The PDK used here is IHP SG13G2 with a modified .lib file: the timing, capacitance and power values were changed, while the .lef, .gds and wire RC files are unchanged. All results below are for the modified .lib, and differ from what the original PDK gives.

--- src/rtl/fetch_stage.sv ---
// fetch_stage: program counter, instruction-memory address and IF/ID register with stall, branch redirect and HALT
module fetch_stage #(
  parameter logic [7:0]  RESET_PC    = 8'h00,
  parameter logic [3:0]  HALT_OPCODE = 4'hF,
  parameter logic [15:0] NOP_WORD    = 16'h0
) (
  input  logic        clk,
  input  logic        reset,
  output logic [7:0]  imem_addr,
  input  logic [15:0] imem_data,
  input  logic        stall,
  input  logic        branch_taken,
  input  logic [7:0]  branch_target,
  output logic [15:0] id_instr,
  output logic [7:0]  id_pc,
  output logic        id_valid,
  output logic        halted
);
  typedef enum logic [1:0] {RUN, HALTED} state_t;
  state_t     state;
  logic [7:0] pc;
  assign imem_addr = pc;
  always_ff @(posedge clk)
    if (reset) begin
      pc       <= RESET_PC;
      state    <= RUN;
      id_instr <= NOP_WORD;
      id_pc    <= 8'h00;
      id_valid <= 1'b0;
      halted   <= 1'b0;
    end else if (branch_taken) begin
      pc       <= branch_target;
      state    <= RUN;
      id_instr <= NOP_WORD;
      id_pc    <= 8'h00;
      id_valid <= 1'b0;
      halted   <= 1'b0;
    end else if (state == HALTED) begin
      id_instr <= NOP_WORD;
      id_pc    <= 8'h00;
      id_valid <= 1'b0;
    end else if (!stall) begin
      id_instr <= imem_data;
      id_pc    <= pc;
      id_valid <= 1'b1;
      if (imem_data[15:12] == HALT_OPCODE) begin
        state  <= HALTED;
        halted <= 1'b1;
      end else
        pc <= pc + 8'd1;
    end
endmodule

--- config.mk ---
export PLATFORM = ihp-sg13g2
export DESIGN_NAME = fetch_stage
export DESIGN_NICKNAME = d
export VERILOG_FILES = /design/src/rtl/fetch_stage.sv
export SDC_FILE = /design/constraint.sdc
export NUM_CORES = 1
export LEC_CHECK = 0
export BUFFER_PORTS_ARGS = -buffer_cell sg13g2_buf_2
export CORE_MARGIN = 20
export CORE_UTILIZATION = 50
export DETAILED_ROUTE_END_ITERATION = 16
export HOLD_SLACK_MARGIN = 0.12
export LIB_FILES = /design/modified/sg13g2_stdcell_typ_1p20V_25C.lib
export PLACE_DENSITY_LB_ADDON = 0.25
export REMOVE_ABC_BUFFERS = 1
export SYNTH_ARGS = -nofsm -noshare
export SYNTH_HDL_FRONTEND = slang
export SYNTH_SLANG_ARGS = --single-unit
--- constraint.sdc ---
create_clock -name clk -period 1.6 [get_ports clk]
set_input_delay 0.08 -clock clk [delete_from_list [all_inputs] [get_ports clk]]
set_output_delay 0.08 -clock clk [all_outputs]
set_load 0.02 [all_outputs]
--- ihp-sg13g2_excerpts/config.mk ---
# Some lines of ihp-sg13g2/config.mk
# A value set with ?= is a default, which the design's own settings replace.
export DONT_USE_CELLS += \
sg13g2_lgcp_1 \
sg13g2_sighold \
sg13g2_slgcp_1 \
sg13g2_dfrbp_2
export MIN_ROUTING_LAYER    ?= Metal2
export MAX_ROUTING_LAYER    ?= Metal5
--- ihp-sg13g2_excerpts/tech.lef ---
# Some lines of ihp-sg13g2/lef/sg13g2_tech.lef
LAYER Metal2
  TYPE ROUTING ;
  DIRECTION VERTICAL ;
  PITCH 0.48 ;
  WIDTH 0.20 ;
END Metal2
LAYER Metal3
  TYPE ROUTING ;
  DIRECTION HORIZONTAL ;
  PITCH 0.42 ;
  WIDTH 0.20 ;
END Metal3
LAYER Metal4
  TYPE ROUTING ;
  DIRECTION VERTICAL ;
  PITCH 0.48 ;
  WIDTH 0.20 ;
END Metal4
LAYER Metal5
  TYPE ROUTING ;
  DIRECTION HORIZONTAL ;
  PITCH 0.42 ;
  WIDTH 0.20 ;
END Metal5
# Some lines of ihp-sg13g2/lef/sg13g2_stdcell.lef
SITE CoreSite
  CLASS CORE ;
  SIZE 0.48 BY 3.78 ;
END CoreSite
--- ihp-sg13g2_excerpts/setRC.tcl ---
# Some lines of ihp-sg13g2/setRC.tcl
# Resistance in kohm and capacitance in pF, per um of wire. Final timing uses extracted values instead.
set_layer_rc -layer Metal2 -resistance 2.53519E-03 -capacitance 1.69121E-04
set_layer_rc -layer Metal3 -resistance 1.54329E-03 -capacitance 1.82832E-04
set_layer_rc -layer Metal4 -resistance 6.31424E-04 -capacitance 1.66454E-04
set_layer_rc -layer Metal5 -resistance 6.84051E-04 -capacitance 8.57431E-05
set_wire_rc -signal -resistance 2.07259E-03 -capacitance 1.73072E-04
set_wire_rc -clock -resistance 2.48603E-03 -capacitance 1.44812E-04
--- ihp-sg13g2_excerpts/modified/cells.lib ---
/* modified .lib (not the original values) */
/* An excerpt, not the whole library; the values are the modified ones that the flow read. Cells:
   for some kinds of gate, the type with the most total area after synthesis of the first run. It
   also covers part of the worst setup path after synthesis of the first run. Some of that path's
   arcs have their delay table, with only the index points near the path's slews and loads. Further
   tables are examples, with their first few index points only. Other cells, attributes and tables
   are omitted. */
/* /design/modified/sg13g2_stdcell_typ_1p20V_25C.lib (modified) */
library (sg13g2_stdcell_typ_1p20V_25C) {
  delay_model : table_lookup;
  capacitive_load_unit (1,pf);
  leakage_power_unit : "1pW";
  time_unit : "1ns";
  voltage_unit : "1V";
  input_threshold_pct_fall : 50;
  input_threshold_pct_rise : 50;
  nom_voltage : 1.2;
  output_threshold_pct_fall : 50;
  output_threshold_pct_rise : 50;
  slew_lower_threshold_pct_fall : 20;
  slew_lower_threshold_pct_rise : 20;
  slew_upper_threshold_pct_fall : 80;
  slew_upper_threshold_pct_rise : 80;
  power_lut_template (POWER_7x7ds1) {
    variable_1 : input_transition_time;
    variable_2 : total_output_net_capacitance;
  }
  lu_table_template (TIMING_DELAY_7x7ds1) {
    variable_1 : input_net_transition;
    variable_2 : total_output_net_capacitance;
  }
  power_lut_template (passive_POWER_7x1ds1) {
    variable_1 : input_transition_time;
  }
  cell (sg13g2_a21oi_1) {
    area : 9.072;
    cell_leakage_power : 93.8711;
    pin (Y) {
      direction : "output";
      function : "!((A1*A2)+B1)";
      max_capacitance : 0.3;
      internal_power () {
        related_pin : "B1";
        rise_power (POWER_7x7ds1) {
          index_1 ("0.0186, 0.0966");
          index_2 ("0.001, 0.0234, 0.039");
          values ( \
            "0.00436546, 0.00523647, 0.00515612", \
            "0.00424975, 0.00475202, 0.00484552" \
          );
        }
      }
    }
    pin (A1) {
      direction : "input";
      capacitance : 0.00244128;
    }
    pin (A2) {
      direction : "input";
      capacitance : 0.00247009;
    }
    pin (B1) {
      direction : "input";
      capacitance : 0.00233141;
    }
  }
  cell (sg13g2_a21oi_2) {
    area : 14.5152;
    pin (Y) {
      direction : "output";
      function : "!((A1*A2)+B1)";
      max_capacitance : 0.6;
      timing () {
        related_pin : "A2";
        timing_sense : negative_unate;
        timing_type : combinational;
        cell_fall (TIMING_DELAY_7x7ds1) {
          index_1 ("0.0186, 0.0966, 0.174");
          index_2 ("0.001, 0.0468");
          values ( \
            "0.0745269, 0.252403", \
            "0.125722, 0.320821", \
            "0.158545, 0.379871" \
          );
        }
      }
    }
    pin (A1) {
      direction : "input";
      capacitance : 0.00470856;
    }
    pin (A2) {
      direction : "input";
      capacitance : 0.00492503;
    }
    pin (B1) {
      direction : "input";
      capacitance : 0.00456849;
    }
  }
  cell (sg13g2_and2_1) {
    area : 9.072;
    pin (X) {
      direction : "output";
      function : "(A*B)";
      max_capacitance : 0.3;
      timing () {
        related_pin : "A";
        timing_sense : positive_unate;
        timing_type : combinational;
        cell_rise (TIMING_DELAY_7x7ds1) {
          index_1 ("0.174, 0.3294");
          index_2 ("0.001, 0.0234");
          values ( \
            "0.191378, 0.304312", \
            "0.239146, 0.356747" \
          );
        }
      }
    }
    pin (A) {
      direction : "input";
      capacitance : 0.00274596;
    }
    pin (B) {
      direction : "input";
      capacitance : 0.00273901;
    }
  }
  cell (sg13g2_and4_1) {
    area : 14.5152;
    cell_leakage_power : 153.428;
    pin (X) {
      direction : "output";
      function : "(A*B*C*D)";
      max_capacitance : 0.3;
    }
    pin (A) {
      direction : "input";
      capacitance : 0.00255935;
    }
    pin (B) {
      direction : "input";
      capacitance : 0.00269545;
    }
    pin (C) {
      direction : "input";
      capacitance : 0.00269049;
    }
    pin (D) {
      direction : "input";
      capacitance : 0.00269908;
    }
  }
  cell (sg13g2_buf_1) {
    area : 7.2576;
    cell_leakage_power : 183.126;
    pin (X) {
      direction : "output";
      function : "A";
      max_capacitance : 0.3;
      timing () {
        related_pin : "A";
        timing_sense : positive_unate;
        timing_type : combinational;
        cell_rise (TIMING_DELAY_7x7ds1) {
          index_1 ("0.0186, 0.0966");
          index_2 ("0.001, 0.0234, 0.039");
          values ( \
            "0.052683, 0.122234, 0.168424", \
            "0.0879528, 0.158182, 0.204448" \
          );
        }
      }
    }
    pin (A) {
      direction : "input";
      capacitance : 0.00176544;
    }
  }
  cell (sg13g2_dfrbpq_1) {
    area : 48.9888;
    cell_leakage_power : 781.089;
    pin (Q) {
      direction : "output";
      function : "IQ";
      max_capacitance : 0.3;
      timing () {
        related_pin : "CLK";
        timing_sense : non_unate;
        timing_type : rising_edge;
        cell_rise (TIMING_DELAY_7x7ds1) {
          index_1 ("0.0186, 0.0966, 0.174");
          index_2 ("0.001, 0.0234, 0.039");
          values ( \
            "0.231342, 0.327903, 0.392011", \
            "0.286947, 0.384359, 0.448638", \
            "0.324937, 0.42217, 0.486433" \
          );
        }
      }
    }
    pin (CLK) {
      direction : "input";
      capacitance : 0.00227114;
      internal_power () {
        rise_power (passive_POWER_7x1ds1) {
          index_1 ("0.0186, 0.0966, 0.174");
          values ( \
            "0.0125934, 0.012153, 0.0121831" \
          );
        }
      }
    }
    pin (D) {
      direction : "input";
      capacitance : 0.00116409;
    }
    pin (RESET_B) {
      direction : "input";
      capacitance : 0.00417106;
    }
    ff (IQ,IQN) {
      clear : "RESET_B'";
      clocked_on : "CLK";
      next_state : "D";
    }
  }
  cell (sg13g2_inv_1) {
    area : 5.4432;
    cell_leakage_power : 78.754;
    pin (Y) {
      direction : "output";
      function : "!(A)";
      max_capacitance : 0.3;
      timing () {
        related_pin : "A";
        timing_sense : negative_unate;
        timing_type : combinational;
        cell_rise (TIMING_DELAY_7x7ds1) {
          index_1 ("0.0186, 0.0966, 0.174");
          index_2 ("0.001, 0.0234, 0.039");
          values ( \
            "0.0250889, 0.103574, 0.156327", \
            "0.0485967, 0.155402, 0.210257", \
            "0.0603403, 0.196457, 0.257709" \
          );
        }
      }
    }
    pin (A) {
      direction : "input";
      capacitance : 0.0029248;
    }
  }
  cell (sg13g2_nand2_1) {
    area : 7.2576;
    cell_leakage_power : 129.181;
    pin (Y) {
      direction : "output";
      function : "!(A*B)";
      max_capacitance : 0.3;
      timing () {
        related_pin : "A";
        timing_sense : negative_unate;
        timing_type : combinational;
        cell_rise (TIMING_DELAY_7x7ds1) {
          index_1 ("0.0186, 0.0966");
          index_2 ("0.001, 0.0234");
          values ( \
            "0.0333955, 0.127685", \
            "0.0642472, 0.190384" \
          );
        }
      }
      internal_power () {
        related_pin : "B";
        rise_power (POWER_7x7ds1) {
          index_1 ("0.0186, 0.0966");
          index_2 ("0.001, 0.0234");
          values ( \
            "0.00212915, 0.00229019", \
            "0.00196264, 0.0021416" \
          );
        }
      }
    }
    pin (A) {
      direction : "input";
      capacitance : 0.00331882;
    }
    pin (B) {
      direction : "input";
      capacitance : 0.00342484;
    }
  }
  cell (sg13g2_nor4_2) {
    area : 21.7728;
    cell_leakage_power : 227.47;
    pin (Y) {
      direction : "output";
      function : "!(A+B+C+D)";
      max_capacitance : 0.6;
      timing () {
        related_pin : "B";
        timing_sense : negative_unate;
        timing_type : combinational;
        cell_rise (TIMING_DELAY_7x7ds1) {
          index_1 ("0.0186, 0.0966, 0.174, 0.3294");
          index_2 ("0.001, 0.0468");
          values ( \
            "0.184075, 0.659492", \
            "0.227966, 0.705681", \
            "0.256531, 0.742416", \
            "0.295891, 0.812074" \
          );
        }
      }
    }
    pin (A) {
      direction : "input";
      capacitance : 0.0066803;
    }
    pin (B) {
      direction : "input";
      capacitance : 0.00663191;
    }
    pin (C) {
      direction : "input";
      capacitance : 0.00657959;
    }
    pin (D) {
      direction : "input";
      capacitance : 0.00641941;
    }
  }
  cell (sg13g2_o21ai_1) {
    area : 9.072;
    cell_leakage_power : 126.64;
    pin (Y) {
      direction : "output";
      function : "!((A1+A2)*B1)";
      max_capacitance : 0.3;
      timing () {
        related_pin : "A1";
        timing_sense : negative_unate;
        timing_type : combinational;
        cell_rise (TIMING_DELAY_7x7ds1) {
          index_1 ("0.0186, 0.0966, 0.174");
          index_2 ("0.001, 0.0234");
          values ( \
            "0.103604, 0.346622", \
            "0.14779, 0.39685", \
            "0.17652, 0.439836" \
          );
        }
      }
    }
    pin (A1) {
      direction : "input";
      capacitance : 0.00286582;
    }
    pin (A2) {
      direction : "input";
      capacitance : 0.00283951;
    }
    pin (B1) {
      direction : "input";
      capacitance : 0.00272819;
    }
  }
  cell (sg13g2_or2_1) {
    area : 9.072;
    cell_leakage_power : 116.044;
    pin (X) {
      direction : "output";
      function : "(A+B)";
      max_capacitance : 0.3;
      timing () {
        related_pin : "A";
        timing_sense : positive_unate;
        timing_type : combinational;
        cell_rise (TIMING_DELAY_7x7ds1) {
          index_1 ("0.0186, 0.0966, 0.174");
          index_2 ("0.001, 0.0234, 0.039");
          values ( \
            "0.0817317, 0.177394, 0.240372", \
            "0.135619, 0.232041, 0.295095", \
            "0.170371, 0.268053, 0.331048" \
          );
        }
      }
    }
    pin (A) {
      direction : "input";
      capacitance : 0.00192563;
    }
    pin (B) {
      direction : "input";
      capacitance : 0.00179175;
    }
  }
  cell (sg13g2_tiehi) {
    area : 7.2576;
    cell_leakage_power : 96.3897;
    pin (L_HI) {
      direction : "output";
      function : "1";
    }
  }
  cell (sg13g2_xor2_1) {
    area : 14.5152;
    cell_leakage_power : 175.576;
    pin (X) {
      direction : "output";
      function : "(A^B)";
      max_capacitance : 0.3;
      timing () {
        related_pin : "A";
        timing_sense : non_unate;
        timing_type : combinational;
        cell_rise (TIMING_DELAY_7x7ds1) {
          index_1 ("0.0186, 0.0966, 0.174");
          index_2 ("0.001, 0.0234");
          values ( \
            "0.087502, 0.284094", \
            "0.130136, 0.333413", \
            "0.156226, 0.374929" \
          );
        }
      }
    }
    pin (A) {
      direction : "input";
      capacitance : 0.00505584;
    }
    pin (B) {
      direction : "input";
      capacitance : 0.00451934;
    }
  }
}
Results with the modified .lib:
# [After elaboration in Yosys (flattened, before gate mapping)]
# Index checks and enable logic that the tools add are counted.
[classes] n_mux=4 n_bitwise=2 add_sub_neg=1 reduce_logical=4 eq_ne=4
[ops] operator="two-way mux 8 bit" n=4
[ops] operator="adder 8 x 1 -> 8 bit, second input constant" n=1
[ops] operator="AND reduction 3 bit" n=2
[ops] operator="== test 4 bit, second input constant" n=1
[ops] operator="inequality test 2 bit, second input constant" n=2
[ops] operator="OR reduction 3 bit" n=1
[ops] operator="inequality test 2 x 1 -> 1 bit, second input constant" n=1
[ops] operator="NOT 1 bit" n=2
[ops] operator="OR reduction 2 bit" n=1
[word_totals] regBits=34 out_inout_bits=34

# [Depth between registers and ports, before layout]
# Gate-level depths: netlist of the first run.
[logic_depth] ltp_word=5 ltp_mapped=5

# [Least setup slack after synthesis of the first run]
# Ideal clock, no wire load.
[synth_path] path_type="register to register" from="register pc[2], in the netlist imem_addr[2]" to="register pc[6], in the netlist imem_addr[6]" path_stages_with_launch=5 t_required_ps=1370 setup_slack_ps=34 n_path_buf=0 arrival_time_ps=1336 cell_sequence="dfrbpq_1 and2_1 and4_1 a21oi_2 nor4_2"
[synth_via] elab_chain_len=5
[synth_lines] element="start, declared" line_no="21" text="logic [7:0] pc;"
[synth_lines] element="start signal, assigned" line_no="32" text="pc <= branch_target;"
[synth_lines] element="start signal, assigned" line_no="50" text="pc <= pc + 8'd1;"
[synth_lines] element="adder 8 x 1 -> 8 bit" line_no="50"
[synth_lines] element="two-way mux 8 bit" line_no="46" text="if (imem_data[15:12] == HALT_OPCODE) begin"
[synth_lines] element="two-way mux 8 bit" line_no="42" text="end else if (!stall) begin"
[synth_lines] element="two-way mux 8 bit" line_no="38" text="end else if (state == HALTED) begin"
[synth_lines] element="two-way mux 8 bit" line_no="31" text="end else if (branch_taken) begin"
# No other way between the ends. The select of a mux whose other input is x is not followed.
# A chain may end at the register's enable or synchronous reset.

# [Final worst setup path of the first run]
# Same ends and word-level chain as after synthesis.

# [Cells and area after synthesis of the first run, for the excerpt's cell types]
[synth_cell_usage] cell_type="dfrbpq_1" n=34 total_area_um2=1665.6
[synth_cell_usage] cell_type="nand2_1" n=47 total_area_um2=341.1
[synth_cell_usage] cell_type="a21oi_1" n=32 total_area_um2=290.3
[synth_cell_usage] cell_type="and4_1" n=4 total_area_um2=58.1
[synth_cell_usage] cell_type="buf_1" n=8 total_area_um2=58.1
[synth_cell_usage] cell_type="o21ai_1" n=6 total_area_um2=54.4
[synth_cell_usage] cell_type="nor4_2" n=2 total_area_um2=43.5
[synth_cell_usage] cell_type="xor2_1" n=3 total_area_um2=43.5
[synth_cell_usage] cell_type="a21oi_2" n=2 total_area_um2=29.0
[synth_cell_usage] cell_type="inv_1" n=4 total_area_um2=21.8
[synth_cell_usage] cell_type="and2_1" n=2 total_area_um2=18.1
[synth_cell_usage] cell_type="or2_1" n=2 total_area_um2=18.1
[synth_cell_usage] cell_type="tiehi" n=1 total_area_um2=7.3
[synth_cell_usage] cell_type="other types (14)" n=21 total_area_um2=232.2
[synth_cell_usage] cell_type="all cells" n=168 total_area_um2=2881.3

# [Slew, load and delay along the worst setup path after synthesis of the first run]
# Ideal clock, no wire load.
[synth_launch] path_type="register to register" launch_clock_arrival_ns=0.0000
[synth_path_arcs] cell_type="dfrbpq_1" pins="CLK->Q" edges="rise->rise" input_slew_ns=0.0000 fanout=6 load_cap_pF=0.0384 arc_delay_ns=0.3759 t_out_ns=0.3759
[synth_path_arcs] cell_type="and2_1" pins="A->X" edges="rise->rise" input_slew_ns=0.2413 fanout=3 load_cap_pF=0.0091 arc_delay_ns=0.2536 t_out_ns=0.6295
[synth_path_arcs] cell_type="and4_1" pins="D->X" edges="rise->rise" input_slew_ns=0.0902 fanout=2 load_cap_pF=0.0078 arc_delay_ns=0.3046 t_out_ns=0.9342
[synth_path_arcs] cell_type="a21oi_2" pins="A2->Y" edges="rise->fall" input_slew_ns=0.0982 fanout=1 load_cap_pF=0.0066 arc_delay_ns=0.1506 t_out_ns=1.0847
[synth_path_arcs] cell_type="nor4_2" pins="B->Y" edges="fall->rise" input_slew_ns=0.1564 fanout=1 load_cap_pF=0.0012 arc_delay_ns=0.2517 t_out_ns=1.3364
[synth_capture] arrival_time_ns=1.3364 t_required_ns=1.3700 setup_slack_ns=0.0336

Results with the modified .lib:
==> results of run 1 <==
metrics by stage:
step           utilization (%)  hold slack (ns)
2_1_floorplan                -            0.174
3_3_place_gp              69.1            0.322
3_5_place_dp              69.1            0.320
4_1_cts                   73.4            0.128
5_1_grt                   73.6            0.129
6_report                  73.6            0.131
routing by layer:
metal	up-vias	global-route usage, %	share of wire, %
Metal1	803	-	-
Metal4	0	0	0.23
Metal5	-	0	0
Metal3	4	10.2	44
Metal2	623	17.2	55
cell usage after synthesis (all sizes together), types with 3 or more instances:
cell type / n
nor2: 3
o21ai: 6
nand4: 4
buf: 9
xor2: 3
dfrbpq: 34
a21oi: 34
and4: 5
inv: 4
nor4: 3
nand2: 47
worst register-to-register path, delay by kind of cell, from the launching register on:
kind / cells / stage delay [ns]
AO/OA/AOI/OAI: 1 / 0.16
flip-flops: 1 / 0.29
AND/OR/NAND/NOR: 3 / 0.81
power by group through the flow:
stage	Combinational [W]	Sequential, W	Clock [W]
after floorplan	0.0000625	0.00140	0
after global placement	0.000174	0.00138	0
after detailed placement	0.000177	0.00138	0
after CTS	0.000182	0.00136	0.000547
after global routing	0.000201	0.00136	0.000585
final	0.000183	0.00136	0.000538
layout make-up:
type                       instances  area [µm²]
sequential                        34        1670
clock buffer                      15         185
multi-input combinational        120        1130
fill                             249        1430
inverter                           4        21.8
timing repair buffer              82         737
tie                               34         247
timing repair:
item | in CTS | in global routing
hold buffers | 3 | 0
endpoints found under the setup margin | 0 | 3
resized for setup | 0 | 2
hold endpoints to repair | 3 | 0
state kept, by name (all words and copies together), names as in the netlist:
name       flops
id_valid       1
id_pc          8
halted         1
id_instr      16
imem_addr      8
logic make-up (layout without fill, tap and decap cells):
logic type	after synthesis	in the layout	share of synthesized area [%]
and+or+nand+nor	75	75	23.4
AOI/OAI and AO/OA	40	40	13.0
DFF	34	34	57.8
buffers and inverters	13	101	3.09
xor gates and xnor gates	5	5	2.52
other	1	34	0.252
worst paths after layout:
kind                     start      endpoint  slack [ns]  cells after the start
setup reg to reg  imem_addr[2]  imem_addr[6]        0.11                      4
setup / recovery  imem_addr[2]  imem_addr[6]        0.11                      4
hold / removal    imem_data[8]   id_instr[8]        0.13                      3
hold reg to reg    id_instr[8]   id_instr[8]        0.48                      2
==> flow_metrics.py, run 1 <==
metrics = {
    "outcome": {
        "outcome": "complete, no violations",
    },
    "worst_hold_path": {
        "min_path_type": "in2reg",
    },
    "clocking": {
        "cts_tree": "built",
        "clock-sinks": 34,
        "cts_buffers": 9,
        "insertion_delay_ns": 0.22,
        "postCtsSetupBuffers": 0,
        "htreeDepth": 3,
        "cts.clk_slew.worst_paths_ns": 0.04,
        "cts-root-buf": "buf_4",
        "cts_buffer_depth": 2,
    },
    "place": {
        "post-place-cells": 271,
        "io_buffers": 61,
        "place_area_um2": 3740,
        "preCtsSetupSlack_ns": 0.0856,
        "dp_hpwl_um": 5070,
        "place.gp.congestion": 0.558,
    },
    "logic_synthesis": {
        "synth-seq-cells": 34,
        "synthDistinctLibCells": 27,
        "seq_area_frac_synth_pct": 57.8,
        "synth_largest_type_area_fraction_pct": 57.8,
        "yosys_warnings": 1,
        "avgSynthCellArea_um2": 17.2,
        "syn_area_um2": 2880,
        "synth_top_cell_by_area": "dfrbpq_1",
        "yosys-top-cells-area": "dfrbpq_1, nand2_1, a21oi_1, and4_1, buf_1",
        "ys.flop_type": "dfrbpq_1",
        "netlist_instances": 168,
    },
    "die": {
        "die_h_um": 116,
        "taps": 0,
        "rows": 19,
        "pin_count": 62,
        "fp.coreArea_um2": 5410,
        "dieWidth_um": 116,
        "start_util_pct": 53.2,
        "fp.dieArea_um2": 13400,
    },
    "power_and_ir_drop": {
        "p_sw_w": 0.000283,
        "cellPowerDensity_nw_per_um2": 523,
        "sw_frac_of_total_pct": 13.6,
        "power.total_w": 0.00208,
        "pwr-share-comb_pct": 8.8,
        "leakage_nw": 176,
        "p_int_w": 0.00180,
        "clkPwrFrac_pct": 25.8,
        "pwr-share-seq_pct": 65.4,
        "peakVddDrop_v": 0.00273,
    },
    "layout": {
        "final_common_cell": "buf_2",
        "syn_to_final_growth_pct": 38.2,
        "final_area_um2": 3980,
        "finalNonFillerCells": 289,
        "final_nets": 313,
        "drive_above_1_share_pct": 30.1,
        "diodes": 0,
        "final_cell_mix": "buf_2, nand2_1, dfrbpq_1, tiehi, a21oi_1",
    },
    "setup_path": {
        "cpMaxStageDelayCell": "and4_1",
        "crit_family": "simple AND/OR/NAND/NOR gates",
        "path_buf_inv": 0,
        "start_kind": "register",
        "cp-end-kind": "register",
        "crit_type": "reg2reg",
        "timing.critical_path.arrival_ns": 1.48,
        "crit_chain": "and2_1, and4_1, a21oi_2, nor4_2",
        "crit_path_max_incr_delay_ns": 0.34,
        "cp.required_ns": 1.60,
        "worst-path-max-fanout": 3,
    },
    "timing": {
        "finalSetupViolCount": 0,
        "fin_crit_ns": 1.49,
        "rsz0062_at_grt": "no",
        "fmax_ghz": 0.673,
        "fin_crit_sh_pct": 92.9,
        "fanout_violations": 0,
        "hold_violations": 0,
        "setup_slack_ns": 0.114,
        "max-slew-margin-rel_pct": 87.5,
        "slew_violations": 0,
        "clock-skew-final_ns": 0.00463,
        "tns_ns": 0,
        "worstMarginPinSlew_ns": 0.315,
    },
    "route": {
        "viasPerCell": 4.95,
        "metal3_length_um": 2740,
        "wl_per_cell_um": 21.4,
        "dr.pass1.iters": 4,
        "detail-route-antenna-nets": 0,
        "vias": 1430,
        "remaining_drc_errors": 0,
        "wl_um": 6170,
        "wl_metal4_um": 14,
        "drt_iter0_drc": 68,
        "wirelength_metal2_um": 3420,
    },
    "global_routing": {
        "grt_max_degree": 9,
        "grtUsageTotal_pct": 6.63,
        "first_global_vias": 1521,
        "overflow": 0,
        "grt_pass1_wl_um": 9740,
        "antenna_found_initial": 0,
    },
    "flow_run": {
        "cap_violations": 0,
    },
}
No activity file was read; power rests on OpenSTA's default activity.
==> run 2: changes to the inputs <==
--- a/config.mk
+++ b/config.mk
@@ -7,7 +7,7 @@
 export LEC_CHECK = 0
 export BUFFER_PORTS_ARGS = -buffer_cell sg13g2_buf_2
 export CORE_MARGIN = 20
-export CORE_UTILIZATION = 50
+export CORE_UTILIZATION = 54
 export DETAILED_ROUTE_END_ITERATION = 16
 export HOLD_SLACK_MARGIN = 0.12
 export LIB_FILES = /design/modified/sg13g2_stdcell_typ_1p20V_25C.lib
==> constraint.sdc (replaced) <==
create_clock -name clk -period 1.9 [get_ports clk]
set_input_delay 0.095 -clock clk [delete_from_list [all_inputs] [get_ports clk]]
set_output_delay 0.095 -clock clk [all_outputs]
set_load 0.02 [all_outputs]
Results with the modified .lib:
==> run 2 against run 1 <==
Compared with the run above:
- fmax shrank 12%
- critical path depth is the same
- worst hold slack gained 0.0088 ns
- final cell count shrank 2.4%
- cell area fell by 2.0%
- register-to-register slack improved by 0.09 ns
- worst setup slack improved by 0.093 ns
- utilization up 5.6 points
- sequential share of layout area rose by 0.86 points
- global-route usage rose by 0.42 points
- sequential power fell by 15%
- clock-buffer cell count did not move
- critical path type unchanged
- largest cell class unchanged
- highest routed layer is now Metal5
==> flow_metrics.py, run 2 (synthesis results as in run 1) <==
metrics = {
    "outcome": {
        "outcome": "complete, no violations",
    },
    "route": {
        "vias": 1448,
        "remaining_drc_errors": 0,
        "drt_iter0_drc": 93,
        "wl_per_cell_um": 22.0,
        "wl_um": 6200,
        "viasPerCell": 5.13,
        "dr.pass1.iters": 4,
        "detail-route-antenna-nets": 0,
    },
    "clocking": {
        "cts_tree": "built",
        "cts-root-buf": "buf_4",
        "insertion_delay_ns": 0.22,
        "cts_buffer_depth": 2,
        "clock-sinks": 34,
        "cts_buffers": 9,
        "htreeDepth": 3,
        "cts.clk_slew.worst_paths_ns": 0.04,
    },
    "setup_path": {
        "crit_path_max_incr_delay_ns": 0.41,
        "cp.required_ns": 1.90,
        "worst-path-max-fanout": 7,
        "crit_chain": "nor2b_1, nand4_1, xor2_1, a21oi_1",
        "cpMaxStageDelayCell": "dfrbpq_1",
        "start_kind": "register",
        "timing.critical_path.arrival_ns": 1.69,
        "cp-end-kind": "register",
        "crit_type": "reg2reg",
    },
    "layout": {
        "final_nets": 306,
        "drive_above_1_share_pct": 29.4,
        "final_cell_mix": "buf_2, nand2_1, dfrbpq_1, tiehi, a21oi_1",
        "diodes": 0,
        "final_common_cell": "buf_2",
        "largest_register_ffs": 16,
        "final_area_um2": 3900,
        "fin_util_pct": 79.1,
        "syn_to_final_growth_pct": 35.5,
        "largest-register": "id_instr",
    },
    "power_and_ir_drop": {
        "leakage_nw": 127,
        "peakVddDrop_v": 0.00356,
        "cellPowerDensity_nw_per_um2": 447,
    },
    "die": {
        "start_util_pct": 58.4,
        "dieWidth_um": 113,
        "pin_count": 62,
        "fp.dieArea_um2": 12800,
        "fp.coreArea_um2": 4930,
        "taps": 0,
        "rows": 18,
        "die_h_um": 113,
    },
    "place": {
        "dp_hpwl_um": 5040,
        "place.gp.congestion": 0.535,
        "place_area_um2": 3700,
        "preCtsSetupSlack_ns": 0.255,
        "io_buffers": 61,
    },
    "timing": {
        "max-slew-margin-rel_pct": 83.4,
        "rsz0062_at_grt": "no",
        "fin_crit_ns": 1.69,
        "finalSetupViolCount": 0,
        "fmax_ghz": 0.591,
        "slew_violations": 0,
        "tns_ns": 0,
        "setup_slack_ns": 0.207,
        "hold_violations": 0,
        "clock-skew-final_ns": 0.00228,
        "worstMarginPinSlew_ns": 0.416,
        "fin_crit_sh_pct": 89.1,
        "hold_slack_ns": 0.140,
        "fanout_violations": 0,
    },
    "flow_run": {
        "cap_violations": 0,
    },
    "global_routing": {
        "overflow": 0,
        "first_global_vias": 1479,
        "antenna_found_initial": 0,
        "grt_max_degree": 9,
        "grt_pass1_wl_um": 9540,
        "grtUsageTotal_pct": 7.05,
    },
    "worst_hold_path": {
        "min_path_type": "in2reg",
    },
}
## run 2: final timing paths
path                              startpoint            to  slack [ns]  cells after the start
worst min-delay path                   reset        halted        0.14                      2
worst max-delay path            imem_addr[1]  imem_addr[4]        0.21                      4
worst min register to register  id_instr[10]  id_instr[10]        0.48                      2
worst max register to register  imem_addr[1]  imem_addr[4]        0.21                      4
## run 2: metrics by stage
step | power, W | std cells
after global routing | 0.00180 | 282
after global placement | 0.00130 | 266
after detailed placement | 0.00130 | 266
after CTS | 0.00175 | 282
after floorplan | 0.00123 | 192
final | 0.00175 | 282
## run 2: critical path, delay by kind of cell, from the launching register on
kind	cells	cell delay [ns]
XOR/XNOR	1	0.21
AO/OA/AOI/OAI	1	0.20
AND/OR/NAND/NOR	2	0.65
flip-flops	1	0.41
## run 2: timing repair
item                                    CTS  global route
hold endpoints to repair                  1             0
setup buffers                             0             0
resized for setup                         0             0
endpoints found under the setup margin    0             0
hold buffers                              1             0
## run 2: power breakdown
group | switching, W | internal [W] | total, W
logic | 0.0000725 | 0.0000691 | 0.000142
registers | 0.0000153 | 0.00114 | 0.00115
clock network | 0.000149 | 0.000303 | 0.000451
total | 0.000236 | 0.00151 | 0.00175
## run 2: cell type report
| type | instances | area (µm²) |
|---|---|---|
| multi-input combinational | 120 | 1120 |
| tie | 34 | 247 |
| inverter | 4 | 21.8 |
| timing repair buffer | 75 | 664 |
| fill | 240 | 1030 |
| clock buffer | 15 | 185 |
| sequential | 34 | 1670 |
## run 2: metal layers
metal	share of wire (%)	vias to the layer above	GRT usage (%)	wire length (µm)
Metal1	-	786	-	-
Metal2	55	640	19.0	3420
Metal3	44	20	10.3	2710
Metal4	1.0	2	0	63
Metal5	0.13	-	0	8
==> run 3: changes to the inputs <==
--- a/config.mk
+++ b/config.mk
@@ -12,7 +12,6 @@
 export HOLD_SLACK_MARGIN = 0.12
 export LIB_FILES = /design/modified/sg13g2_stdcell_typ_1p20V_25C.lib
 export PLACE_DENSITY_LB_ADDON = 0.25
-export REMOVE_ABC_BUFFERS = 1
 export SYNTH_ARGS = -nofsm -noshare
 export SYNTH_HDL_FRONTEND = slang
 export SYNTH_SLANG_ARGS = --single-unit
==> constraint.sdc (replaced) <==
create_clock -name clk -period 1.9 [get_ports clk]
set_input_delay 0.19 -clock clk [delete_from_list [all_inputs] [get_ports clk]]
set_output_delay 0.19 -clock clk [all_outputs]
set_load 0.02 [all_outputs]
Results with the modified .lib:
==> run 3 against run 2 <==
Compared with the run above:
- die area unchanged
- final cell count down 0.71%
- total power down 0.55%
- fmax increased by 0.43%
- clock power down 2%
- critical endpoint is now imem_addr[5]
- sequential share of layout area grew 0.24 points
- global-route usage shrank 0.35 points
- register-to-register slack barely moved
- largest power group unchanged
- first-iteration DRC count rose by 17%
- via count decreased by 3.7%
==> flow_metrics.py, run 3 (synthesis results as in run 1) <==
metrics = {
    "outcome": {
        "outcome": "complete, no violations",
    },
    "global_routing": {
        "antenna_found_initial": 0,
        "first_global_vias": 1399,
        "grt_max_degree": 9,
        "use_metal3_pct": 10.1,
        "grtUsageTotal_pct": 6.70,
        "grt_util_metal2_pct": 17.6,
        "grt.metal4_usage_pct": 0,
        "busiest_layer": "Metal2",
        "grt_pass1_wl_um": 9020,
        "overflow": 0,
    },
    "route": {
        "wl_per_cell_um": 21.7,
        "remaining_drc_errors": 0,
        "dr.pass1.iters": 4,
        "vias": 1395,
        "viasPerCell": 4.98,
        "drt_iter0_drc": 109,
        "detail-route-antenna-nets": 0,
        "wl_um": 6070,
    },
    "clocking": {
        "cts.clk_slew.worst_paths_ns": 0.04,
        "postCtsHoldBufs": 0,
        "clock-sinks": 34,
        "cts_resized": 0,
        "htreeDepth": 3,
        "cts_buffer_depth": 2,
        "postCtsSetupBuffers": 0,
        "cts-root-buf": "buf_4",
        "cts_buffers": 9,
        "insertion_delay_ns": 0.22,
        "cts_tree": "built",
    },
    "die": {
        "dieWidth_um": 113,
        "start_util_pct": 58.4,
        "fp.coreArea_um2": 4930,
        "die_h_um": 113,
        "rows": 18,
        "taps": 0,
        "fp.dieArea_um2": 12800,
        "pin_count": 62,
    },
    "timing": {
        "fmax_ghz": 0.593,
        "max-slew-margin-rel_pct": 83.5,
        "fin_crit_sh_pct": 88.7,
        "finalSetupViolCount": 0,
        "fanout_violations": 0,
        "fin_crit_ns": 1.69,
        "tns_ns": 0,
        "rsz0062_at_grt": "no",
        "slew_violations": 0,
        "hold_violations": 0,
        "clock-skew-final_ns": 0.00417,
        "worstMarginPinSlew_ns": 0.413,
    },
    "power_and_ir_drop": {
        "sw_frac_of_total_pct": 13.1,
        "peakVddDrop_v": 0.00276,
        "p_int_w": 0.00151,
        "pwr-share-comb_pct": 8.1,
        "leakage_nw": 136,
        "pwr-share-seq_pct": 66.4,
        "clkPwrFrac_pct": 25.5,
        "cellPowerDensity_nw_per_um2": 447,
        "p_sw_w": 0.000228,
    },
    "setup_path": {
        "cp.required_ns": 1.90,
        "ff2ff_path_depth": 4,
        "timing.critical_path.arrival_ns": 1.69,
        "crit_type": "reg2reg",
        "start_kind": "register",
        "worst-path-max-fanout": 7,
        "crit_chain": "nand4_1, nor4_1, xnor2_1, a21oi_1",
        "cpMaxStageDelayCell": "dfrbpq_1",
        "crit_path_max_incr_delay_ns": 0.39,
        "cp-end-kind": "register",
    },
    "place": {
        "io_buffers": 61,
        "dp_hpwl_um": 4780,
        "place.gp.congestion": 0.517,
    },
    "worst_hold_path": {
        "worstHoldPathCells": 2,
        "min_path_type": "in2reg",
    },
    "layout": {
        "largest-register": "id_instr",
        "fin_util_pct": 78.7,
        "diodes": 0,
        "final_common_cell": "buf_2",
        "final_nets": 304,
        "regArea_um2": 1670,
        "syn_to_final_growth_pct": 34.7,
        "largest_register_ffs": 16,
        "drive_above_1_share_pct": 30.0,
        "final_cell_mix": "buf_2, nand2_1, dfrbpq_1, tiehi, a21oi_1",
        "multi_input_area_um2": 1120,
        "fillers": 215,
    },
    "flow_run": {
        "cap_violations": 0,
    },
}
-- run 3: changes by cell type in the layout (fill, tap and decap cells not counted), sizes merged --
cell / previous run / this run
dlygate4sd3: 1 / 0
buf: 89 / 88
-- run 3: worst max-delay path, delay by kind of cell (launching register included) --
kind / cells / cell delay [ns]
XOR/XNOR: 1 / 0.26
AO/OA/AOI/OAI: 1 / 0.20
flip-flops: 1 / 0.39
AND/OR/NAND/NOR: 2 / 0.62
-- run 3: path summary, 6_finish.rpt --
path | start | endpoint | slack [ns]
hold reg to reg | id_valid | id_valid | 0.47
setup reg to reg | imem_addr[1] | imem_addr[5] | 0.21
setup / recovery | imem_addr[1] | imem_addr[5] | 0.21
hold / removal | branch_taken | halted | 0.24
-- run 3: layout make-up --
type,instances,share of cell area (%)
inverter,4,0.561
sequential,34,42.9
multi-input combinational,120,28.8
tie,34,6.36
clock buffer,15,4.77
timing repair buffer,73,16.5
-- run 3: power by group through the flow --
stage | logic [W] | clock network [W] | registers (W)
finish | 0.000141 | 0.000442 | 0.00115
global route | 0.000153 | 0.000482 | 0.00115
CTS | 0.000140 | 0.000451 | 0.00115
detailed placement | 0.000139 | 0 | 0.00116
global placement | 0.000137 | 0 | 0.00116
floorplan | 0.0000599 | 0 | 0.00118
-- run 3: routing by layer --
metal | wire length [µm] | up-vias
Metal2 | 3340 | 596
Metal5 | 0 | -
Metal3 | 2690 | 17
Metal4 | 40 | 0
Metal1 | - | 782
-- run 3: metrics by stage --
| stage | setup slack, ns | hold slack, ns | area, µm² | instances | total power [W] |
|---|---|---|---|---|---|
| CTS | 0.225 | 0.238 | 3880 | 280 | 0.00174 |
| floorplan | 0.334 | 0.284 | 3120 | 201 | 0.00124 |
| finish | 0.214 | 0.245 | 3880 | 280 | 0.00174 |
| global placement | 0.217 | 0.440 | 3700 | 265 | 0.00130 |
| global route | 0.110 | 0.236 | 3880 | 280 | 0.00179 |
| detailed placement | 0.248 | 0.445 | 3700 | 265 | 0.00130 |
